--- src/rtl/alu_issue_stage.sv ---
// Two-stage execute front end: registers decoded OP/OP-IMM requests, drives the shared ALU
// and captures its result. Define ALU_FLAGS_EN to add the registered out_flags {N,Z,C,V} port.
module alu_issue_stage #(
    parameter int TAG_W = 5
) (
    input  logic             clk,
    input  logic             rst,
    input  logic             in_valid,
    output logic             in_ready,
    input  logic [2:0]       in_funct3,
    input  logic             in_funct7_5,
    input  logic             in_is_imm,
    input  logic [31:0]      in_a,
    input  logic [31:0]      in_b,
    input  logic [TAG_W-1:0] in_tag,
    output logic [2:0]       alu_g_select,
    output logic [31:0]      alu_a,
    output logic [31:0]      alu_b,
    input  logic [31:0]      alu_result,
    input  logic             alu_v,
    input  logic             alu_c,
    output logic             out_valid,
    input  logic             out_ready,
    output logic [31:0]      out_result,
    output logic [TAG_W-1:0] out_tag,
`ifdef ALU_FLAGS_EN
    output logic [3:0]       out_flags,
`endif
    output logic             out_err
);

    localparam logic [2:0] SEL_ADD = 3'b000;
    localparam logic [2:0] SEL_SUB = 3'b001;
    localparam logic [2:0] SEL_XOR = 3'b010;
    localparam logic [2:0] SEL_OR  = 3'b100;
    localparam logic [2:0] SEL_AND = 3'b110;

    logic             vld_p0;
    logic             vld_p1;
    logic             w_adv;
    logic             accept;
    logic [2:0]       funct3_p0;
    logic             funct7_5_p0;
    logic             is_imm_p0;
    logic [31:0]      a_p0;
    logic [31:0]      b_p0;
    logic [TAG_W-1:0] tag_p0;
    logic [31:0]      result_d;
    logic             err_d;

    function automatic logic [2:0] decode_sel(input logic [2:0] f3, input logic f7, input logic imm);
        case (f3)
            3'b000:         decode_sel = (f7 & ~imm) ? SEL_SUB : SEL_ADD;
            3'b010, 3'b011: decode_sel = SEL_SUB;
            3'b100:         decode_sel = SEL_XOR;
            3'b110:         decode_sel = SEL_OR;
            3'b111:         decode_sel = SEL_AND;
            default:        decode_sel = SEL_ADD;
        endcase
    endfunction

    // SLT uses the true sign of A-B (sign corrected by overflow); SLTU borrows when carry is clear.
    function automatic logic [31:0] form_result(input logic [2:0] f3, input logic [31:0] res,
                                                input logic v, input logic c);
        case (f3)
            3'b010:         form_result = {31'b0, res[31] ^ v};
            3'b011:         form_result = {31'b0, ~c};
            3'b001, 3'b101: form_result = 32'b0;
            default:        form_result = res;
        endcase
    endfunction

    assign w_adv    = ~vld_p1 | out_ready;
    assign in_ready = ~vld_p0 | w_adv;
    assign accept   = in_valid & in_ready;

    // Stage p0 (E): request register
    always_ff @(posedge clk or posedge rst) begin
        if (rst) begin
            vld_p0 <= 1'b0;
        end else if (in_ready) begin
            vld_p0 <= in_valid;
        end
    end

    always_ff @(posedge clk) begin
        if (accept) begin
            funct3_p0   <= in_funct3;
            funct7_5_p0 <= in_funct7_5;
            is_imm_p0   <= in_is_imm;
            a_p0        <= in_a;
            b_p0        <= in_b;
            tag_p0      <= in_tag;
        end
    end

    always_comb begin
        alu_g_select = SEL_ADD;
        alu_a        = 32'b0;
        alu_b        = 32'b0;
        if (vld_p0) begin
            alu_g_select = decode_sel(funct3_p0, funct7_5_p0, is_imm_p0);
            alu_a        = a_p0;
            alu_b        = b_p0;
        end
    end

    assign result_d = form_result(funct3_p0, alu_result, alu_v, alu_c);
    assign err_d    = (funct3_p0[1:0] == 2'b01);

    // Stage p1 (W): output register
    always_ff @(posedge clk or posedge rst) begin
        if (rst) begin
            vld_p1     <= 1'b0;
            out_result <= 32'b0;
            out_tag    <= '0;
            out_err    <= 1'b0;
`ifdef ALU_FLAGS_EN
            out_flags  <= 4'b0;
`endif
        end else if (w_adv) begin
            vld_p1 <= vld_p0;
            if (vld_p0) begin
                out_result <= result_d;
                out_tag    <= tag_p0;
                out_err    <= err_d;
`ifdef ALU_FLAGS_EN
                out_flags  <= err_d ? 4'b0 : {alu_result[31], alu_result == 32'b0, alu_c, alu_v};
`endif
            end
        end
    end

    assign out_valid = vld_p1;

endmodule

--- config.mk ---
export PLATFORM = asap7
export DESIGN_NAME = alu_issue_stage
export DESIGN_NICKNAME = d
export VERILOG_FILES = /design/src/rtl/alu_issue_stage.sv
export SDC_FILE = /design/constraint.sdc
export NUM_CORES = 1
export LEC_CHECK = 0
export ABC_AREA = 1
export BUFFER_PORTS_ARGS = -buffer_cell BUFx2_ASAP7_75t_R
export CAP_MARGIN = 20
export CORE_AREA = 1.2 1.2 19.8 10.8
export CORNER = WC
export DETAILED_ROUTE_END_ITERATION = 8
export DIE_AREA = 0 0 21 12
export GPL_TIMING_DRIVEN = 0
export PLACE_DENSITY = 0.68
export SYNTH_ARGS = -nofsm -noshare
export SYNTH_HDL_FRONTEND = slang
export SYNTH_SLANG_ARGS = --single-unit
--- constraint.sdc ---
# times in ps, capacitances in fF
create_clock -name clk -period 870 [get_ports clk]
set_input_delay 174 -clock clk [delete_from_list [all_inputs] [get_ports clk]]
set_output_delay 174 -clock clk [all_outputs]
set_load 1 [all_outputs]
-- Word level (Yosys, flattened, before mapping)
Cells that the tools add are included.
- flip-flop bits (word level): 114
- input bits: 112
- output and inout port bits: 107
- logic and storage cells: 38
- equal/unequal tests: 8
- multiplexer cells: 6
- bitwise logic cells: 9
- reductions and logical operators: 4
- operator list (operator ; number):
    $pmux W32 S3 ; 1
    $mux W32 ; 2
    $pmux W3 S5 ; 1
    $eq A3 B3 Y1 const B ; 4
    $eq A3 B2 Y1 const B ; 2
    $not A1 Y1 ; 4
    $reduce_or A2 Y1 ; 2
    $eq A3 B1 Y1 const B ; 1
    $logic_not A3 Y1 ; 1
    $mux W3 ; 1
    $and A1 B1 Y1 ; 2
    $eq A2 B1 Y1 const B ; 1
    $or A1 B1 Y1 ; 2
    $reduce_and A2 Y1 ; 1
    $mux W1 ; 1
    $xor A1 B1 Y1 ; 1

-- Logic depth before layout (Yosys ltp)
Gate-level depths: netlist (run 1).
- word-level depth: 5
- mapped depth: 7
- gate-level depth less buffers: 6

-- Worst setup path after synthesis (run 1)
Ideal clock, no wire load.
- kind: flip-flop to output port
- start: register vld_p0
- end: output port alu_g_select[0]
- arrival: 256.0 ps
- data required time: 696.0 ps
- slack: 440.0 ps
- cell stages (with the launch flop): 4
- path buffers: 2
- path through: DFFASRHQNx1 > BUFx2 > BUFx2 > AOI21x1
- cells in the longest elaborated chain, start to end: 1
- RTL lines (item ; RTL line ; RTL):
    start, declared ; 38 ; logic vld_p0;
    start signal, assigned ; 82 ; vld_p0 <= in_valid;
    $mux W3 ; 101 ; if (vld_p0) begin
    end, declared ; 16 ; output logic [2:0] alu_g_select,
No other way between the ends.

-- Final worst setup path (run 1)
- start: register vld_p0
- end: output port alu_b[5]
- cells in the longest elaborated chain, start to end: 1
- RTL lines (item ; RTL line ; RTL):
    $mux W32 ; 101 ;
    end, declared ; 18 ; output logic [31:0] alu_b,
No other way between the ends.

==> results, run 1 <==
- The congestion estimate from routability-driven global placement came to 0.5541.
- Post-CTS timing repair inserted 0 buffers for setup.
- In this run, the number of DRC markers left after iteration 0 of detailed routing was 71.
- Cells fill 55.13% of the core in the end.
- The path class of the tightest hold or removal check is in -> async.
- The endpoint of the worst setup timing path is alu_b[5].
- Summed over all nets, wire length on M4 after detailed routing comes to 259 µm.
- Sequential cells burn 40.2% of the power.
- The floorplan step set the die width to 21 µm.
- STA puts the critical path data required time at 696 ps.
- The wire length on M2 is 719 µm.
- The relative slew slack is 62.07%.
- The fraction of the yosys area taken by sequential cells is 51.53%.
- The transition time at the pin with the least slew margin is 121.4 ps.
- The insertion delay to the later sink of the worst-skew pair is 120 ps.
- The minimum setup slack after placement is 368.2 ps.
- Across every metal layer, demand over resource in global routing totals 8.667%.
- The post-route netlist has 40.51% of its cells at a drive strength greater than 1.
- The worst register-to-register path has a depth of 5.
- The net total in the final layout is 889.
- 219 I/O pins were placed.
- The final-report hold violation count came to 0.
- The post-synthesis share of cell area spent on xor and xnor gates is 0.2249%.
- Of the total synthesized cell area, the portion taken by full adders, half adders and majority gates is 0%.
- The average size of a mapped cell is 0.1429 µm².
- The leftover overflow at the end of global routing is 0.
- The distinct cell type count after synthesis is 22.
- The gate count after technology mapping is 499.
- The launch point of the worst reg-to-reg path is vld_p0.
- The first global-routing pass estimated 2738 µm of wire.
- The synthesized netlist occupies a cell area of 71.30 µm².
- The simple-gate share of the synthesized area is 23.95%.
- From bottom edge to top edge, the die measures 12 µm.
- Setup violations remaining at the end of the flow were counted as 0.
- Using the TritonRoute via totals, the vias-per-cell ratio works out to 6.092.
- The area added between synthesis and finish is 35.34%.
- The final critical delay including setup and external delays is 626.3 ps.
- The number of iterations in the first detailed-routing pass is 4.
- In this run the critical register-to-register path is captured at out_result[6].
- The synthesis warning total is 1.
- TritonCTS built the clock tree.
- The element type at the critical path start is a flip-flop.
- Setup slack on the worst reg-to-reg path comes out at 481 ps.
- Along the worst path, the maximum fanout reaches 10.
- The number of routed nets with antenna violations is 0.
- After detailed routing, the number of remaining DRC violations is 0.
- The count of inserted antenna diode cells is 0.
- The sum of negative setup slack is 0 ps.
- The detailed-route wire length is 1780 µm.
- The root cell of the clock tree is BUFx4_ASAP7_75t_R.
- The power dissipated by switching net loads is 104.5 µW.
- The final-report max-slew violation count is 0.
- The via count of the first global-routing pass is 5263.
- The compound-gate portion of the synthesized area is 17.42%.
- The post-route fraction of the period consumed by the critical path is 71.99%.
- In this run, post-CTS repair resized a total of 0 instances.
- Clock skew on the completed layout was measured at 6.798 ps.
- The total design power is 379.2 µW.
- The area enclosed by the die boundary is 252.0 µm².
- The run finished with clean final reports.
- In this run switching power makes up 27.56% of total power.
- The clock tree buffer depth is 2.
- The pin count of the biggest net entering global routing is 19.
- The initial core utilization is 40.73%.
- The maximum achievable frequency is 1597 MHz.
- In this run the number of H-tree levels came out at 4.
- The routed layout has 5239 vias.
- Setup repair after global routing left no endpoint under its margin.
- Wire segments on M3 add up to 693 µm in the final route.
- The standard cell core area is 175.0 µm².
- The arrival time of the worst setup path is 452 ps.
- The start point of the critical path is vld_p0.
- The number of hold buffers added after CTS is 0.
- The power density normalized to cell area is 3930 nW/µm².
- After floorplanning, the core was divided into 35 placement rows.
- The tree built by TritonCTS fans out to 114 sinks.
- After synthesis, the largest family of logic cells by area is simple AND/OR/NAND/NOR gates.
- Per report_power, the combinational group accounts for 23.4% of the total.
- The critical path start-end classification is reg -> out.
- Across all setup checks in the final design, the least slack found is 243.7 ps.
- The total half-perimeter wirelength after legalization and detailed placement is 1460 µm.
- The number of CTS-inserted buffers is 17.
- Clock-pin slew was measured on the worst setup and hold paths at 22 ps.
- The number of port buffers is 218.
- VDD sags by at most 1.167 mV.
- Counting flops and latches in the post-synthesis netlist gives 114.
- The clock network power share is 36.4%.
- The leakage power is 1046 nW.
- The internal cell power is 273.6 µW.
- The reported max-cap violation count is 0.
- The worst setup path is captured at a primary output.
- After detailed routing, the average wire length per cell comes to 2.070 µm.
## synthesized netlist by cell type
master	n	share of area, %
AND2x2_ASAP7_75t_R	33	4.0
AND3x1_ASAP7_75t_R	1	0.12
AND4x1_ASAP7_75t_R	1	0.14
AO21x1_ASAP7_75t_R	38	4.7
AOI21x1_ASAP7_75t_R	76	12
BUFx2_ASAP7_75t_R	13	1.3
BUFx3_ASAP7_75t_R	8	0.98
BUFx4f_ASAP7_75t_R	3	0.49
BUFx6f_ASAP7_75t_R	6	1.2
DFFASRHQNx1_ASAP7_75t_R	40	21
DFFHQNx1_ASAP7_75t_R	74	30
INVx1_ASAP7_75t_R	44	2.7
INVx2_ASAP7_75t_R	1	0.082
NAND2x1_ASAP7_75t_R	7	0.86
NAND2x2_ASAP7_75t_R	2	0.41
NOR2x1_ASAP7_75t_R	145	18
NOR2x2_ASAP7_75t_R	1	0.20
NOR3x1_ASAP7_75t_R	1	0.22
OAI21x1_ASAP7_75t_R	2	0.33
OR4x1_ASAP7_75t_R	1	0.14
TIEHIx1_ASAP7_75t_R	1	0.061
XNOR2x2_ASAP7_75t_R	1	0.22
## layer usage
metal  track usage (%)  part of all wire (%)
M2               19.66                    40
M3               13.90                    39
M4               6.346                    15
M5               3.497                   6.0
M6                   0                     0
M7                   0                     0
## placed cells by master (no fill, tap or decap), drive strengths merged, types with 2 or more instances in the layout
cell       count
BUF          280
NOR2         146
AOI21         76
DFFHQN        74
INV           47
DFFASRHQN     40
TIEHI         40
AO21          38
AND2          33
NAND2          9
OAI21          2
## power by group through the flow
stage	registers [mW]	logic [mW]	clock network (mW)
2_1_floorplan	0.154	0.0543	0
3_3_place_gp	0.155	0.0881	0
3_5_place_dp	0.155	0.0895	0
4_1_cts	0.152	0.0899	0.140
5_1_grt	0.153	0.0944	0.145
6_report	0.152	0.0888	0.138
## worst max-delay path, cell delays in order (launching register included)
cell and delay [ps]:
DFFASRHQNx1_ASAP7_75t_R 103, BUFx2_ASAP7_75t_R 70, BUFx2_ASAP7_75t_R 80, NOR2x1_ASAP7_75t_R 35
BUFx2_ASAP7_75t_R 37
## stage by stage
step / instance area [µm²] / hold slack, ps / std cells
6_report: 96.49 / 68.80 / 860
4_1_cts: 96.49 / 66.03 / 860
2_1_floorplan: 73.00 / 75.29 / 538
5_1_grt: 96.49 / 64.19 / 860
3_5_place_dp: 91.33 / 79.72 / 828
3_3_place_gp: 90.94 / 77.64 / 826
## registers in the layout, indices dropped and copies added, names as in the netlist
signal,cells
tag_p0,5
b_p0,32
funct3_p0,3
vld_p0,1
out_err,1
out_valid,1
out_result,32
funct7_5_p0,1
is_imm_p0,1
a_p0,32
out_tag,5
## layout make-up
| type | count | area [µm²] |
|---|---|---|
| Clock buffer | 30 | 5.045 |
| Inverter | 45 | 1.997 |
| Tie cell | 40 | 1.750 |
| Timing Repair Buffer | 220 | 16.27 |
| Tap cell | 70 | 2.041 |
| Clock inverter | 2 | 0.1166 |
| Sequential cell | 114 | 36.74 |
| Fill cell | 908 | 78.54 |
| Buffer | 30 | 2.872 |
| Multi-Input combinational cell | 309 | 29.66 |
## how the worst min path moves through the flow
stage / from / to / slack (ps) / cells after the start
after floorplan: funct7_5_p0 / funct7_5_p0 / 75 / 1
after global placement: funct7_5_p0 / funct7_5_p0 / 78 / 1
after detailed placement: is_imm_p0 / is_imm_p0 / 80 / 1
after CTS: rst / out_result[22] / 66 / 2
after global routing: rst / out_result[29] / 64 / 2
final: rst / out_result[29] / 69 / 2
## cells by family (layout without fill, tap and decap cells)
family / after synthesis / count (layout)
buf+inv: 75 / 327
simple gates: 192 / 192
flops: 114 / 114
other cells: 1 / 40
compound gates: 116 / 116
xor+xnor: 1 / 1
Note: power is estimated with default switching activity, not from simulation.
==> run 2, diff against run 1 <==
--- a/config.mk
+++ b/config.mk
@@ -13,7 +13,7 @@
 export DETAILED_ROUTE_END_ITERATION = 8
 export DIE_AREA = 0 0 21 12
 export GPL_TIMING_DRIVEN = 0
-export PLACE_DENSITY = 0.68
+export PLACE_DENSITY = 0.7
 export SYNTH_ARGS = -nofsm -noshare
 export SYNTH_HDL_FRONTEND = slang
 export SYNTH_SLANG_ARGS = --single-unit
==> constraint.sdc (replaced) <==
# times in ps, capacitances in fF
create_clock -name clk -period 510 [get_ports clk]
set_input_delay 102 -clock clk [delete_from_list [all_inputs] [get_ports clk]]
set_output_delay 102 -clock clk [all_outputs]
set_load 1 [all_outputs]
==> run 2 against run 1 <==
Clock skew grew 0.40 ps. First-iteration DRC count shrank 45%. Clock power grew 64%.
==> results, run 2 (synthesized netlist as in run 1, its figures left out) <==
- The run finished with clean final reports.
- The via count of the first global-routing pass is 5330 (+1.3%).
- The leakage power is 1059 nW (+1.2%).
- The sequential cell area is 36.74 µm² (unchanged).
- The final-report hold violation count is 0 (unchanged).
- After detailed routing, no signal wire sits above M5.
- The largest registers in the layout are a_p0: 32 flops, b_p0: 32 flops, out_result: 32 flops.
- The maximum fanout encountered on the critical timing path is 10 (unchanged).
- TritonCTS built the clock tree.
- The data required time at the worst endpoint is 408 ps (-288 ps).
- The number of iterations in the first detailed-routing pass is 3 (-1).
- The sink count of the clock tree is 114 (unchanged).
- The global-route wire length before repair is 2776 µm (+1.4%).
- The detail-routed via count per cell is 6.087 (about the same).
- The total length of routed M3 wires is 708 µm (+2.2%).
- The power density normalized to cell area came to 6572 nW/µm² (+67%).
- The die boundary width is 21 µm (unchanged).
- The cell area after placement was 91.36 µm² (about the same).
- The clock-pin transition on the worst setup and hold timing paths came to 22 ps (about the same).
- The final setup skew is 7.193 ps (+0.3951 ps).
- The cell row count is 35 (unchanged).
- The element type at the critical path start is a flip-flop.
- STA classifies the critical path endpoint as a primary output.
- The final-report setup violation count is 0 (unchanged).
- The number of DRC violations after detailed routing is 0 (unchanged).
- Leaving out fill and tap cells, the most frequent cell in the layout is BUFx2_ASAP7_75t_R.
- The arrival time of the worst setup path is 387 ps (-66 ps).
- The final RePlAce weighted congestion is 0.5624 (+1.5%).
- The number of routed nets with antenna violations is 0 (unchanged).
- The combined global-route utilization of all metal layers came to 8.719% (+0.052 points).
- The layout filler cell count was 913 (+0.55%).
- The root cell of the clock tree is BUFx4_ASAP7_75t_R.
- The sum of negative setup slack was 0 ps (unchanged).
- For the finished layout, the period the worst path requires is 488.5 ps.
- The area added between synthesis and finish is 36.34%.
- The relative slew slack is 61.02% (-1.1 points).
- The wire length on M2 is 667 µm (-7.2%).
- Counting instances, the worst hold path has a depth of 3.
- The clock tree buffer depth is 2 (unchanged).
- The transition time at the pin with the least slew margin came to 124.7 ps (+3.371 ps).
- The highest ir drop seen on vdd is 1.830 mV (+57%).
- The overall via count from detail_route is 5290 (+0.97%).
- The standard cell core area was 175.0 µm² (unchanged).
- The final critical path takes up 95.79% of the cycle.
- The leftover overflow at the end of global routing is 0 (unchanged).
- The total half-perimeter wirelength after legalization and detailed placement was 1449 µm (-0.74%).
- The depth of the worst register-to-register path is 5 (unchanged).
- The maximum level of the CTS H-tree is 4 (unchanged).
- The maximum achievable frequency is 2047 MHz.
- The final instance area came to 97.20 µm² (+0.74%).
- The net total in the final layout was 898 (+1.0%).
- The insertion delay to the later sink of the worst-skew pair came to 121 ps (about the same).
- Setup repair after global routing left no endpoint under its margin.
- The final-report max-slew violation count is 0 (unchanged).
- The number of CTS-inserted buffers is 17 (unchanged).
- The DRC marker count from the first detailed-route iteration came to 39 (-45%).
- The M4 wire length is 284 µm (+9.7%).
- The area enclosed by the die boundary is 252.0 µm² (unchanged).
- The critical path start-end classification is reg -> out.
- The number of port buffers is 218 (unchanged).
- The count of inserted antenna diode cells is 0 (unchanged).
- The routed wire length per instance came to 2.044 µm (-1.3%).
- The area taken by multi-input logic gates is 29.66 µm² (unchanged).
- The pin count of the biggest net entering global routing came to 22 (+3).
- The initial core utilization came to 40.73% (unchanged).
- The class of the worst hold path is in -> reg.
- The total I/O pin count is 219 (unchanged).
- The reported max-cap violation count is 0 (unchanged).
- The fraction of layout instances using a drive strength above 1 came to 41.30% (+0.80 points).
- The detailed-route wire length is 1776 µm (-0.22%).
- The die boundary height came to 12 µm (unchanged).
- Leaving out fill and tap cells, the most frequent cells in the layout are BUFx2_ASAP7_75t_R, NOR2x1_ASAP7_75t_R, AOI21x1_ASAP7_75t_R, DFFHQNx1_ASAP7_75t_R, INVx1_ASAP7_75t_R.
==> run 2: area by class of cell <==
class | instances | share of cell area (%)
plain buffers | 30 | 3.210
clock buffers | 21 | 4.110
clock inverters | 11 | 0.9750
inverters | 45 | 2.055
multi-input cells | 309 | 30.51
flip-flops and latches | 114 | 37.80
well taps | 70 | 2.100
tie cells | 40 | 1.800
repair buffers | 229 | 17.44
==> run 2: path summary, 6_finish.rpt <==
path | start | slack (ps) | end
setup / recovery | vld_p0 | 21 | alu_b[1]
hold / removal | alu_result[0] | 9 | out_result[0]
setup reg to reg | vld_p0 | 110 | out_result[5]
hold reg to reg | funct7_5_p0 | 79 | funct7_5_p0
max in group asynchronous | rst | 358 | out_tag[0]
min in group asynchronous | rst | 23 | out_result[20]
==> run 2: critical path, cell delays in order, from the launching register on <==
cell and delay, ps:
DFFASRHQNx1_ASAP7_75t_R 114, BUFx6f_ASAP7_75t_R 48, BUFx4f_ASAP7_75t_R 46, NOR2x1_ASAP7_75t_R 22, BUFx2_ASAP7_75t_R 33
==> run 2: what timing repair did <==
action / CTS / global route
hold endpoints to repair: 11 / 1
hold buffers: 2 / 1
gates resized for setup: 11 / 1
setup buffers: 0 / 6
setup endpoints to repair: 39 / 32
==> run 2: per-stage QoR <==
stage / setup WS, ps / power, mW / std cells / hold slack (ps) / utilization [%]
4_1_cts: 4.326 / 0.6434 / 862 / 4.721 / 55.23
6_report: 21.46 / 0.6388 / 869 / 8.706 / 55.54
3_3_place_gp: 78.01 / 0.4137 / 826 / 78.38 / 51.95
5_1_grt: 4.155 / 0.6630 / 869 / 0.03277 / 55.54
3_5_place_dp: 75.16 / 0.4171 / 828 / 79.74 / 52.19
2_1_floorplan: 152.0 / 0.3546 / 538 / 75.29 / -
==> run 2: metal layers <==
metal	track usage [%]	up-vias
M3	14.52	387
M2	18.99	2654
M7	0	-
M6	0	0
M5	3.738	0
M4	6.346	161
M1	-	2088
==> run 2: power by group <==
group	leakage (nW)	switching, mW	internal (mW)	total (mW)
Clock	96.5	0.0915	0.134	0.226
Combinational	634	0.0754	0.0773	0.153
Sequential	328	0.0211	0.238	0.260
Total	1060	0.188	0.450	0.639
==> run 3, diff against run 2 <==
--- a/config.mk
+++ b/config.mk
@@ -6,14 +6,17 @@
 export NUM_CORES = 1
 export LEC_CHECK = 0
 export ABC_AREA = 1
+export ABC_CLOCK_PERIOD_IN_PS = 510
 export BUFFER_PORTS_ARGS = -buffer_cell BUFx2_ASAP7_75t_R
 export CAP_MARGIN = 20
-export CORE_AREA = 1.2 1.2 19.8 10.8
+export CELL_PAD_IN_SITES_DETAIL_PLACEMENT = 1
+export CELL_PAD_IN_SITES_GLOBAL_PLACEMENT = 1
+export CORE_AREA = 1.2 1.2 21.5 11.6
 export CORNER = WC
 export DETAILED_ROUTE_END_ITERATION = 8
-export DIE_AREA = 0 0 21 12
+export DIE_AREA = 0 0 22.7 12.8
 export GPL_TIMING_DRIVEN = 0
-export PLACE_DENSITY = 0.7
+export PLACE_DENSITY = 0.76
 export SYNTH_ARGS = -nofsm -noshare
 export SYNTH_HDL_FRONTEND = slang
 export SYNTH_SLANG_ARGS = --single-unit
==> run 3 against run 2 <==
Sequential power about the same. Total power grew 8.7%. Clock-buffer cell count up 4. Wire length increased by 1.9%. Combinational power is essentially flat.
==> results, run 3 (synthesized netlist as in run 1, its figures left out) <==
- The fraction of layout instances using a drive strength above 1 is 42.45% (+1.2 points).
- The total length of routed M3 wires is 813 µm (+15%).
- The maximum fanout encountered on the critical timing path is 5 (-5).
- The clock tree from TritonCTS is built.
- Relative to the synthesized area, the layout overhead comes to 39.82%.
- The reported max-cap violation count is 0 (unchanged).
- The start point of the critical path is vld_p0.
- The DRC marker count from the first detailed-route iteration was 61 (+56%).
- The critical path buffer and inverter count is 3 (unchanged).
- The pin count of the biggest net entering global routing is 18 (-18%).
- The standard cell core area is 202.3 µm² (+16%).
- The arrival time of the worst setup path is 390 ps (+4 ps).
- The number of CTS-inserted buffers is 17 (unchanged).
- The initial core utilization was 35.24% (-5.5 points).
- The maximum achievable frequency is 2031 MHz (-0.78%).
- The relative slew slack came to 61.60% (+0.57 points).
- The signal on the critical path passes through BUFx3 -> INVx2 -> AND4x1 -> BUFx2.
- The area enclosed by the die boundary is 290.6 µm² (+15%).
- The proportion of total power due to net switching is 27.23% (-2.2 points).
- The leftover overflow at the end of global routing is 0 (unchanged).
- The final-report max-slew violation count is 0 (unchanged).
- The count of inserted antenna diode cells is 0 (unchanged).
- The final-report hold violation count is 0 (unchanged).
- The transition time at the pin with the least slew margin is 122.9 ps (-1.839 ps).
- The wire length on M2 is 626 µm (-6.1%).
- The combined global-route utilization of all metal layers is 7.698% (-1.0 points).
- The register share of total power is 37.3% (-3.3 points).
- The instance count after placement with tap cells included was 832 (+0.48%).
- The final critical delay including setup and external delays was 492.4 ps (+3.863 ps).
- The flow ran to the end, and the final reports show no timing, DRC or antenna violations.
- The element type at the critical path start is a flip-flop.
- The depth of the worst register-to-register path came to 6 (+1).
- The clock network power share was 40.5% (+5.1 points).
- The number of port buffers is 218 (unchanged).
- The leakage power is 1104 nW (+4.3%).
- The cell row count is 37 (+5.7%).
- The number of routed nets with antenna violations is 0 (unchanged).
- The tree is rooted in a BUFx4_ASAP7_75t_R.
- The power dissipated by switching net loads is 189.1 µW (+0.60%).
- The global-route wire length before repair was 2781 µm (+0.18%).
- The library cell used most frequently in the layout, excluding fill and tap cells, is BUFx2_ASAP7_75t_R.
- The cell area after placement came to 91.36 µm² (unchanged).
- The net total in the final layout is 914 (+1.8%).
- The internal cell power came to 504.3 µW (+12%).
- The total half-perimeter wirelength after legalization and detailed placement is 1454 µm (+0.32%).
- The maximum level of the CTS H-tree is 4 (unchanged).
- The largest registers in the layout are a_p0: 32 flops, b_p0: 32 flops, out_result: 32 flops.
- The clock-pin transition on the worst setup and hold timing paths was 22 ps (about the same).
- The data required time at the worst endpoint is 408 ps (about the same).
- The number of standard cells in the final layout excluding fillers is 889 (+2.3%).
- The post-route fraction of the period consumed by the critical path is 96.55% (+0.76 points).
- The slowest stage cell on the critical path is DFFASRHQNx1_ASAP7_75t_R.
- The delay contributed by the slowest stage of the critical path is 115 ps (about the same).
- The reg2reg setup slack came to 94 ps (-16 ps).
- In the layout the commonest cells are BUFx2_ASAP7_75t_R, NOR2x1_ASAP7_75t_R, AOI21x1_ASAP7_75t_R, DFFHQNx1_ASAP7_75t_R, INVx1_ASAP7_75t_R.
- The power density normalized to cell area is 6968 nW/µm² (+6.0%).
- The routed wire length per instance came to 2.036 µm (-0.38%).
- The total I/O pin count is 219 (unchanged).
- The detail-routed via count per cell was 6.001 (-1.4%).
- The number of DRC violations after detailed routing is 0 (unchanged).
- The critical path is of the reg -> out type.
- The class of the worst hold path is in -> async.
- The final setup skew was 7.367 ps (+0.1739 ps).
- The insertion delay to the later sink of the worst-skew pair is 123 ps (+2 ps).
- The die boundary height was 12.80 µm (+6.7%).
- The kind of end point of the critical path is a primary output.
- The highest ir drop seen on vdd is 2.632 mV (+44%).
- The clock tree buffer depth is 2 (unchanged).
- The die boundary width came to 22.70 µm (+8.1%).
- The sink count of the clock tree came to 114 (unchanged).
- The combinational share of power is 22.2% (-1.8 points).
- The via count of the first global-routing pass is 5499 (+3.2%).
- The final instance area is 99.68 µm² (+2.5%).
- The overall via count from detail_route is 5335 (+0.85%).
- Broken down by cell family, the worst path's largest delay share belongs to flip-flops.
- The number of iterations in the first detailed-routing pass is 4 (+1).
- The launch point of the worst reg-to-reg path is vld_p0.
- The final RePlAce weighted congestion is 0.5244 (-6.8%).
- The cell depth of the worst setup path is 4 (unchanged).
- The final-report setup violation count was 0 (unchanged).
- The detailed-route wire length was 1810 µm (+1.9%).
- The M4 wire length is 141 µm (-50%).
==> run 3: changes by cell type in the layout (fill, tap and decap cells not counted), moves of 2 or more <==
cell | before | now
BUFx2_ASAP7_75t_R | 236 | 247
INVx5_ASAP7_75t_R | 3 | 1
BUFx8_ASAP7_75t_R | 2 | 0
BUFx10_ASAP7_75t_R | 17 | 20
BUFx24_ASAP7_75t_R | 0 | 3
INVx4_ASAP7_75t_R | 4 | 0
BUFx3_ASAP7_75t_R | 8 | 12
==> run 3: area by class of cell <==
type / count / area [µm²]
sequential: 114 / 36.74
clock buffer: 25 / 5.613
timing repair buffer: 245 / 18.04
buffer: 30 / 3.149
tap: 74 / 2.158
fill: 1394 / 102.6
multi-input combinational: 309 / 29.66
tie: 40 / 1.750
inverter: 45 / 1.997
clock inverter: 7 / 0.5832
==> run 3: what timing repair did <==
item | in CTS | in global routing
endpoints found under the hold margin | 1 | 17
setup endpoints to repair | 39 | 33
hold buffers | 1 | 17
gates resized for setup | 12 | 1
setup buffers | 3 | 4
==> run 3: power by group through the flow <==
stage | Combinational [mW] | Clock [mW] | Sequential [mW]
CTS | 0.154 | 0.285 | 0.260
finish | 0.154 | 0.282 | 0.259
global placement | 0.150 | 0 | 0.264
floorplan | 0.0923 | 0 | 0.262
detailed placement | 0.152 | 0 | 0.265
global route | 0.165 | 0.293 | 0.261
==> run 3: metal layers <==
layer | vias to the layer above | GRT usage, %
M1 | 2120 | -
M2 | 2726 | 14.66
M3 | 292 | 14.26
M4 | 193 | 3.144
M5 | 4 | 6.249
M6 | 0 | 0
M7 | - | 0
==> run 3: path summary, 6_finish.rpt <==
check / to
setup reg to reg: out_result[18]
setup / recovery: alu_g_select[1]
hold reg to reg: b_p0[27]
max in group asynchronous: out_result[24]
hold / removal: out_tag[3]
min in group clk: out_result[20]
==> run 3: stage by stage <==
step	setup TNS, ps	util (%)	total power, mW	hold slack [ps]	worst slack, ps
2_1_floorplan	0	-	0.3546	75.29	152.0
3_3_place_gp	0	45.01	0.4139	78.87	75.12
3_5_place_dp	0	45.16	0.4166	80.01	77.13
4_1_cts	0	48.50	0.6991	2.495	4.841
5_1_grt	-16.89	49.28	0.7191	0.04542	-3.055
6_report	0	49.28	0.6946	4.942	17.60
